==> config.mk <==
export PLATFORM = asap7
export DESIGN_NAME = datapath_regs
export DESIGN_NICKNAME = d
export VERILOG_FILES = /design/src/rtl/datapath_regs.sv
export SDC_FILE = /design/constraint.sdc
export NUM_CORES = 1
export LEC_CHECK = 0
export BUFFER_PORTS_ARGS = -buffer_cell BUFx4_ASAP7_75t_R
export CORE_MARGIN = 1
export CORE_UTILIZATION = 42
export CORNER = TC
export DETAILED_ROUTE_END_ITERATION = 7
export GPL_ROUTABILITY_DRIVEN = 1
export HOLD_SLACK_MARGIN = 6.0
export PLACE_DENSITY = 0.65
export RECOVER_POWER = 100
export SLEW_MARGIN = 20
export SYNTH_ARGS = -nofsm -noshare
export SYNTH_HDL_FRONTEND = slang
export SYNTH_SLANG_ARGS = --single-unit
export TNS_END_PERCENT = 100
==> constraint.sdc <==
# times in ps, capacitances in fF
create_clock -name clk -period 530 [get_ports clk]
set_input_delay 53 -clock clk [delete_from_list [all_inputs] [get_ports clk]]
set_output_delay 53 -clock clk [all_outputs]
set_load 2 [all_outputs]
==> src/rtl/datapath_regs.sv <==
// Register file and shared-bus datapath sitting under the microcoded control unit.
// Holds PC, AR, DR, IR, AC, R, R1-R4 and returns opcode and AC-zero flag to control.
module datapath_regs #(
  parameter int DATA_W = 16,
  parameter int ADDR_W = 16
) (
  input  logic              clk,
  input  logic              rst_n,
  input  logic [3:0]        read_en,
  input  logic [15:0]       write_en,
  input  logic [15:0]       inc_en,
  input  logic [15:0]       clr_en,
  input  logic              halt,
  input  logic [DATA_W-1:0] alu_result,
  input  logic [DATA_W-1:0] dm_rdata,
  input  logic [DATA_W-1:0] im_rdata,
  output logic [DATA_W-1:0] alu_a,
  output logic [DATA_W-1:0] alu_b,
  output logic [ADDR_W-1:0] dm_addr,
  output logic [DATA_W-1:0] dm_wdata,
  output logic              dm_we,
  output logic [ADDR_W-1:0] im_addr,
  output logic [DATA_W-1:0] bus,
  output logic [5:0]        instruction,
  output logic [15:0]       z,
  output logic [ADDR_W-1:0] pc,
  output logic [ADDR_W-1:0] ar,
  output logic [DATA_W-1:0] ac
);

  logic [ADDR_W-1:0] pc_q, pc_d, ar_q, ar_d;
  logic [DATA_W-1:0] dr_q, dr_d, ir_q, ir_d, ac_q, ac_d, r_q, r_d;
  logic [DATA_W-1:0] r1_q, r1_d, r2_q, r2_d, r3_q, r3_d, r4_q, r4_d;
  logic [DATA_W-1:0] ac_ld;
  logic              unused_strobes;

  // Per-register update: clear beats load, load beats increment.
  function automatic logic [DATA_W-1:0] nxt_data(input logic [DATA_W-1:0] q,
                                                 input logic [DATA_W-1:0] ld,
                                                 input logic clr, input logic wr,
                                                 input logic inc);
    logic [DATA_W-1:0] n;
    n = q;
    if (clr)      n = '0;
    else if (wr)  n = ld;
    else if (inc) n = q + DATA_W'(1);
    return n;
  endfunction

  function automatic logic [ADDR_W-1:0] nxt_addr(input logic [ADDR_W-1:0] q,
                                                 input logic [ADDR_W-1:0] ld,
                                                 input logic clr, input logic wr,
                                                 input logic inc);
    logic [ADDR_W-1:0] n;
    n = q;
    if (clr)      n = '0;
    else if (wr)  n = ld;
    else if (inc) n = q + ADDR_W'(1);
    return n;
  endfunction

  always_comb begin
    bus = '0;
    case (read_en)
      4'd1:  bus = DATA_W'(pc_q);
      4'd2:  bus = DATA_W'(ar_q);
      4'd3:  bus = dr_q;
      4'd4:  bus = ir_q;
      4'd5:  bus = ac_q;
      4'd6:  bus = r_q;
      4'd7:  bus = r1_q;
      4'd8:  bus = r2_q;
      4'd9:  bus = r3_q;
      4'd10: bus = r4_q;
      4'd12: bus = dm_rdata;
      4'd13: bus = im_rdata;
      4'd14: bus = ac_q;
      default: bus = '0;
    endcase
  end

  // write_en[12] routes the ALU result into AC and overrides a bus load.
  assign ac_ld = write_en[12] ? alu_result : bus;

  always_comb begin
    pc_d = pc_q;
    ar_d = ar_q;
    dr_d = dr_q;
    ir_d = ir_q;
    ac_d = ac_q;
    r_d  = r_q;
    r1_d = r1_q;
    r2_d = r2_q;
    r3_d = r3_q;
    r4_d = r4_q;
    if (!halt) begin
      pc_d = nxt_addr(pc_q, ADDR_W'(bus), clr_en[1], write_en[1], inc_en[1]);
      ar_d = nxt_addr(ar_q, ADDR_W'(bus), clr_en[2], write_en[2], inc_en[2]);
      ir_d = nxt_data(ir_q, bus, clr_en[3], write_en[3], inc_en[3]);
      ac_d = nxt_data(ac_q, ac_ld, clr_en[4], write_en[4] | write_en[12], inc_en[4]);
      r_d  = nxt_data(r_q,  bus, clr_en[5],  write_en[5],  inc_en[5]);
      r4_d = nxt_data(r4_q, bus, clr_en[7],  write_en[7],  inc_en[7]);
      r3_d = nxt_data(r3_q, bus, clr_en[8],  write_en[8],  inc_en[8]);
      r2_d = nxt_data(r2_q, bus, clr_en[9],  write_en[9],  inc_en[9]);
      r1_d = nxt_data(r1_q, bus, clr_en[10], write_en[10], inc_en[10]);
      if (read_en == 4'd12) dr_d = dm_rdata;
    end
  end

  always_ff @(posedge clk or negedge rst_n) begin
    if (!rst_n) begin
      pc_q <= '0;
      ar_q <= '0;
      dr_q <= '0;
      ir_q <= '0;
      ac_q <= '0;
      r_q  <= '0;
      r1_q <= '0;
      r2_q <= '0;
      r3_q <= '0;
      r4_q <= '0;
    end else begin
      pc_q <= pc_d;
      ar_q <= ar_d;
      dr_q <= dr_d;
      ir_q <= ir_d;
      ac_q <= ac_d;
      r_q  <= r_d;
      r1_q <= r1_d;
      r2_q <= r2_d;
      r3_q <= r3_d;
      r4_q <= r4_d;
    end
  end

  assign alu_a       = ac_q;
  assign alu_b       = r_q;
  assign dm_addr     = ar_q;
  assign dm_wdata    = bus;
  assign dm_we       = write_en[11] & ~halt;
  assign im_addr     = pc_q;
  assign instruction = ir_q[5:0];
  assign z           = {15'd0, (ac_q == '0)};
  assign pc          = pc_q;
  assign ar          = ar_q;
  assign ac          = ac_q;

  assign unused_strobes = ^{write_en[0], write_en[6], write_en[15:13],
                            inc_en[0], inc_en[6], inc_en[15:11],
                            clr_en[0], clr_en[6], clr_en[15:11]};

endmodule

==> results of run 1 <==
==> sequential cells by signal (all words and copies together) (netlist names) <==
| name | flops |
|---|---|
| r1_q | 16 |
| ac | 16 |
| r2_q | 16 |
| dr_q | 16 |
| r3_q | 16 |
| ir_q | 16 |
| ar | 16 |
| im_addr | 16 |
| r4_q | 16 |
| alu_b | 16 |
==> cells in the final DEF, fill, tap and decap left out, types with 19 or more instances in the layout <==
cell type,n
OR5x1,29
BUFx4,234
OR4x1,42
AND3x1,43
OA22x2,27
AND4x1,27
OR2x2,33
AO221x1,35
INVx1,199
AO32x1,61
AO21x1,205
NOR2x1,99
BUFx10,19
TIEHIx1,160
DFFASRHQNx1,160
AO22x1,48
BUFx2,94
OR3x1,64
AND2x2,46
OAI21x1,38
OA21x2,60
NAND2x1,36
==> cells in the mapped netlist <==
library cell	count
AND2x2	46
AND3x1	43
AND4x1	27
AND5x1	5
AO21x1	205
AO21x2	2
AO221x1	35
AO222x2	6
AO22x1	48
AO32x1	61
AOI211x1	1
AOI21x1	12
AOI221x1	1
AOI22x1	5
BUFx2	182
BUFx3	3
BUFx6f	1
DFFASRHQNx1	160
INVx1	199
INVx3	1
INVx5	1
NAND2x1	36
NAND3x1	2
NOR2x1	99
OA211x2	17
OA21x2	60
OA222x2	11
OA22x2	27
OA33x2	8
OAI21x1	38
OAI22x1	17
OR2x2	33
OR3x1	64
OR4x1	42
OR5x1	29
TIEHIx1	1
TIELOx1	1
XNOR2x2	8
XOR2x2	1
==> critical path, cell delays in order <==
cell and delay, ps:
BUFx2 35, INVx1 66, NOR2x1 50, OA21x2 46, AO222x2 49, OR4x1 83, BUFx4 54
==> stage by stage <==
stage / power (uW) / instance area, um2 / util (%) / setup slack (ps) / std cells
2_1_floorplan: 640.6 / 194.0 / - / 120.7 / 1711
3_3_place_gp: 779.5 / 212.2 / 48.60 / 50.97 / 1951
3_5_place_dp: 782.0 / 212.2 / 48.60 / 50.89 / 1951
4_1_cts: 1111 / 221.5 / 50.72 / 47.67 / 2041
5_1_grt: 1142 / 221.2 / 50.65 / 20.73 / 2046
6_report: 1111 / 221.2 / 50.65 / 24.26 / 2046
==> power groups by stage <==
stage | combinational (uW) | sequential [uW] | clock (uW)
finish | 413 | 377 | 321
global route | 429 | 378 | 335
CTS | 414 | 374 | 323
detailed placement | 403 | 379 | 0
global placement | 401 | 379 | 0
floorplan | 286 | 355 | 0
==> logic make-up (layout without fill, tap and decap cells) <==
kind of cell | after synthesis | after routing | share of synthesized area [%]
AO/OA/AOI/OAI | 554 | 554 | 33.40
AND/OR/NAND/NOR | 426 | 426 | 21.14
buffers and inverters | 387 | 568 | 12.10
flip-flops | 160 | 160 | 32.54
XOR/XNOR | 9 | 9 | 0.7743
other | 2 | 175 | 0.04693
==> how the worst max path moves through the flow <==
stage	end	startpoint	cells after the start	slack, ps
2_1_floorplan	alu_b[15]	alu_b[0]	9	121
3_3_place_gp	dm_wdata[2]	read_en[0]	7	51
3_5_place_dp	bus[2]	read_en[0]	7	51
4_1_cts	bus[4]	r4_q[4]	6	48
5_1_grt	bus[2]	read_en[0]	7	21
6_report	bus[2]	read_en[0]	7	24
==> area by class of cell <==
cell class                 instances  area, um2  area share [%]
timing repair buffer             335      31.36           14.18
tie                              175      7.655           3.461
inverter                         201      8.879           4.014
clock buffer                      22      4.126           1.865
clock inverter                    10     0.9185          0.4153
tap                              154      4.491           2.030
multi-input combinational        989      103.1           46.62
sequential                       160      60.65           27.42
==> metal layers <==
metal  GRT usage, %  up-vias
M1                -     6030
M2            33.28     9712
M3            29.05     1795
M4            6.065      248
M5            3.900        2
M6                0        0
M7                0        -
==> results.json, run 1 <==
{
  "status": "finished, violations left",
  "violations": "slew limit",
  "vias_per_cell": 8.694,
  "clk_latency_ps": 99,
  "track_usage_pct": 14.74,
  "grt_setup_unrepaired": "false",
  "cts.sinks": 160,
  "cts.clk_slew.worst_paths_ps": 17,
  "drv_slew": 74,
  "hold_violations": 0,
  "synth_top_cell_area_share_pct": 32.54,
  "wl_per_cell_um": 3.269,
  "dp_hpwl_um": 4936,
  "hold_depth": 4,
  "routed_wl_um": 6689,
  "cp_max_fo": 17,
  "whs_endpoint": "ar[0]",
  "cts_buffers": 17,
  "synth_cells": 1538,
  "hold_class": "primary input to flop",
  "drtIter0Drc": 632,
  "r2r_slack_ps": 87,
  "cp-start-kind": "primary input",
  "core_area_um2": 436.7,
  "dr_total_vias": 17790,
  "final_layout_size_suffix_gt1_share_pct": 31.08,
  "cts_resized": 0,
  "ys_warn_count": 1,
  "p_sw_uw": 440.5,
  "wl_m2_um": 2203,
  "die_area_um2": 532.1,
  "ant_nets": 0,
  "top_layer_used": "M6",
  "p_leak_uw": 0.1746,
  "cts_setup_buffers": 0,
  "worst_setup_path_end_kind": "output port",
  "reg2regPathDepth": 7,
  "die_x_um": 23.07,
  "drtPass1Iterations": 4,
  "p_seq_share_pct": 33.9,
  "whs_ps": 11.06,
  "cts_max_path_buffers": 2,
  "fin_crit_sh_pct": 95.42,
  "clock_skew_ps": 13.42,
  "clock.fmax_mhz": 1977,
  "syn_area_um2": 186.4,
  "hold_start": "inc_en[2]",
  "fillers": 2366,
  "portBuffers": 235,
  "critPathRequiredTime_ps": 477,
  "m4_length_um": 1076,
  "h-tree-depth": 4,
  "area.growth.synth_to_final_pct": 18.66,
  "r2r-end": "r3_q[15]",
  "fin_nets": 1982,
  "ioPinCount": 270,
  "grt_overflow": 0,
  "drc_errors": 0,
  "criticalPathCategory": "primary input to output port",
  "synth-seq-cells": 160,
  "cts_tree": "built",
  "yosysTopAreaCell": "DFFASRHQNx1",
  "p_int_uw": 669.8,
  "yosysUniqueCellTypes": 39,
  "gp_congestion": 0.6887,
  "clkPwrFrac_pct": 28.9,
  "worst_slew_pin_slew_ps": 358.9,
  "die_h_um": 23.07,
  "slew_headroom_pct": -12.16,
  "arrival_ps": 453,
  "diodes": 0,
  "switching_share_pct": 39.67,
  "worstReg2RegStart": "r3_q[1]",
  "syn_avg_cell_area_um2": 0.1212,
  "first_global_vias": 15080,
  "drv_cap": 0,
  "setup_viol": 0,
  "routed-wl-m3_um": 3153,
  "cts_hold_buf": 58,
  "vdd_ir_drop_max_mv": 2.392,
  "grt_pass1_wl_um": 9455,
  "finalSetupTns_ps": 0,
  "finalCriticalPeriod_ps": 505.7,
  "num_rows": 77,
  "cts-root-buf": "BUFx4",
  "grt_max_degree": 134,
  "power.density_nw_per_um2": 5021,
  "start_util_pct": 42.68,
  "synth_seq_area_share_pct": 32.54,
  "combPwrFrac_pct": 37.2,
  "netlist_top_cells_area": "DFFASRHQNx1, AO21x1, BUFx2"
}
Power figures use the tool's default switching activity.
==> inputs of run 2 (changes only) <==
--- a/config.mk
+++ b/config.mk
@@ -11,9 +11,11 @@
 export CORNER = TC
 export DETAILED_ROUTE_END_ITERATION = 7
 export GPL_ROUTABILITY_DRIVEN = 1
+export GPL_TIMING_DRIVEN = 0
 export HOLD_SLACK_MARGIN = 6.0
 export PLACE_DENSITY = 0.65
 export RECOVER_POWER = 100
+export SKIP_CTS_REPAIR_TIMING = 1
 export SLEW_MARGIN = 20
 export SYNTH_ARGS = -nofsm -noshare
 export SYNTH_HDL_FRONTEND = slang
==> run 2 against run 1 <==
Net effect: the run still ends with slew limit unresolved; sequential power fell by 2%; first-iteration DRC count is 17% higher; worst hold slack better by 2.1 ps; total power grew 4.2%; flip-flop and latch count did not move; critical path depth increased by 1; via count up 5.1%; clock skew shrank 7.0 ps; non-clock buffer count rose by 141; core utilization is 2.3 points higher; critical path type is now flop to output port; largest power group unchanged.
==> results.json, run 2 (synthesized netlist as in run 1, its figures left out) <==
{
  "ioPinCount": 270,
  "hold_start": "write_en[5]",
  "track_usage_pct": 15.23,
  "h-tree-depth": 4,
  "layout_common_cells": "BUFx2, BUFx4, AO21x1, INVx1",
  "power.density_nw_per_um2": 4999,
  "final_common_cell": "BUFx2",
  "cts.sinks": 160,
  "setup_viol": 0,
  "cts_tree": "built",
  "portBuffers": 227,
  "final_layout_size_suffix_gt1_share_pct": 35.86,
  "clk_latency_ps": 95,
  "dp_hpwl_um": 5051,
  "worst_setup_path_end_kind": "output port",
  "finalCriticalPeriod_ps": 494.1,
  "clock.fmax_mhz": 2024,
  "slew_headroom_pct": -0.03984,
  "finalSetupTns_ps": 0,
  "hold_class": "primary input to flop",
  "hold_violations": 0,
  "hold_depth": 4,
  "grt_overflow": 0,
  "first_global_vias": 15190,
  "fin_nets": 2123,
  "criticalPathCategory": "flop to output port",
  "grt_max_degree": 66,
  "diodes": 0,
  "cp-start-kind": "flop",
  "die_h_um": 23.07,
  "r2r-end": "alu_b[15]",
  "core_area_um2": 436.7,
  "vdd_ir_drop_max_mv": 2.731,
  "drtPass1Iterations": 4,
  "cts-root-buf": "BUFx4",
  "cp_max_fo": 11,
  "drv_slew": 3,
  "final_util_pct": 53.00,
  "cts_buffers": 17,
  "status": "finished, violations left",
  "start_util_pct": 42.68,
  "violations": "slew limit",
  "critPathSlowestCell": "DFFASRHQNx1",
  "arrival_ps": 441,
  "drc_errors": 0,
  "whs_endpoint": "alu_b[10]",
  "wl_per_cell_um": 3.199,
  "clock_skew_ps": 6.441,
  "crit_chain": "INVx1 > AND3x1 > AO21x1 > AO222x2 > OR5x1 > BUFx2 > BUFx2 > BUFx4",
  "r2r_slack_ps": 80,
  "ant_nets": 0,
  "num_rows": 77,
  "worst_path_most_repeated_cell": "BUFx2",
  "die_x_um": 23.07,
  "grt_pass1_wl_um": 9651,
  "dr_total_vias": 18690,
  "vias_per_cell": 8.545,
  "drv_cap": 0,
  "gp_congestion": 0.7351,
  "whs_ps": 13.21,
  "slowest_delay_ps": 76,
  "grt_setup_unrepaired": "false",
  "cts.clk_slew.worst_paths_ps": 17,
  "worstReg2RegStart": "alu_b[0]",
  "p_leak_uw": 0.1882,
  "die_area_um2": 532.1,
  "drtIter0Drc": 742,
  "reg2regPathDepth": 9,
  "area.growth.synth_to_final_pct": 24.16,
  "fin_crit_sh_pct": 93.22,
  "worst_slew_pin_slew_ps": 320.1,
  "cts_max_path_buffers": 2,
  "critPathRequiredTime_ps": 477,
  "routed_wl_um": 6996
}
==> run 2: power breakdown <==
| group | internal (uW) | switching (uW) | total (uW) |
|---|---|---|---|
| sequential | 304 | 64.9 | 369 |
| combinational | 217 | 233 | 450 |
| clock | 191 | 147 | 338 |
==> run 2: final cells by class <==
class,count,area (um2)
tie cells,175,7.655
plain buffers,186,13.57
repair buffers,290,27.73
inverters,201,8.879
clock inverters,6,0.4957
clock buffers,26,4.855
multi-input cells,989,103.1
well taps,154,4.491
flip-flops and latches,160,60.65
fillers,2447,205.3
==> run 2: metal layers <==
layer	track usage [%]	vias to the layer above	routed length, um
M4	7.213	311	1215
M7	0	-	0
M1	-	6312	-
M2	34.96	10040	2302
M6	0	0	12
M3	28.70	2007	3175
M5	4.216	18	290
==> run 2: how the worst max path moves through the flow <==
stage | from | endpoint | slack, ps | depth (start not counted)
floorplan | alu_b[0] | alu_b[15] | 121 | 9
global placement | read_en[0] | dm_wdata[10] | 68 | 11
detailed placement | read_en[0] | dm_wdata[10] | 68 | 11
CTS | r4_q[4] | dm_wdata[4] | 35 | 7
global route | r4_q[4] | dm_wdata[4] | 21 | 7
finish | ar[9] | dm_wdata[9] | 36 | 8
==> run 2: worst max-delay path, delay by kind of cell, from the launching register on <==
family	cells	cell delay (ps)
AO/OA/AOI/OAI	2	62
buffers and inverters	4	143
flip-flops	1	75
AND/OR/NAND/NOR	2	62
==> run 2: stage by stage <==
step	total power [uW]	setup WS [ps]	instance area, um2	cells
after floorplan	640.6	120.7	194.0	1711
after global placement	805.0	67.82	221.6	2092
after detailed placement	809.3	68.15	222.5	2094
after CTS	1144	35.36	227.9	2126
after global routing	1190	20.66	231.4	2187
final	1157	35.94	231.4	2187
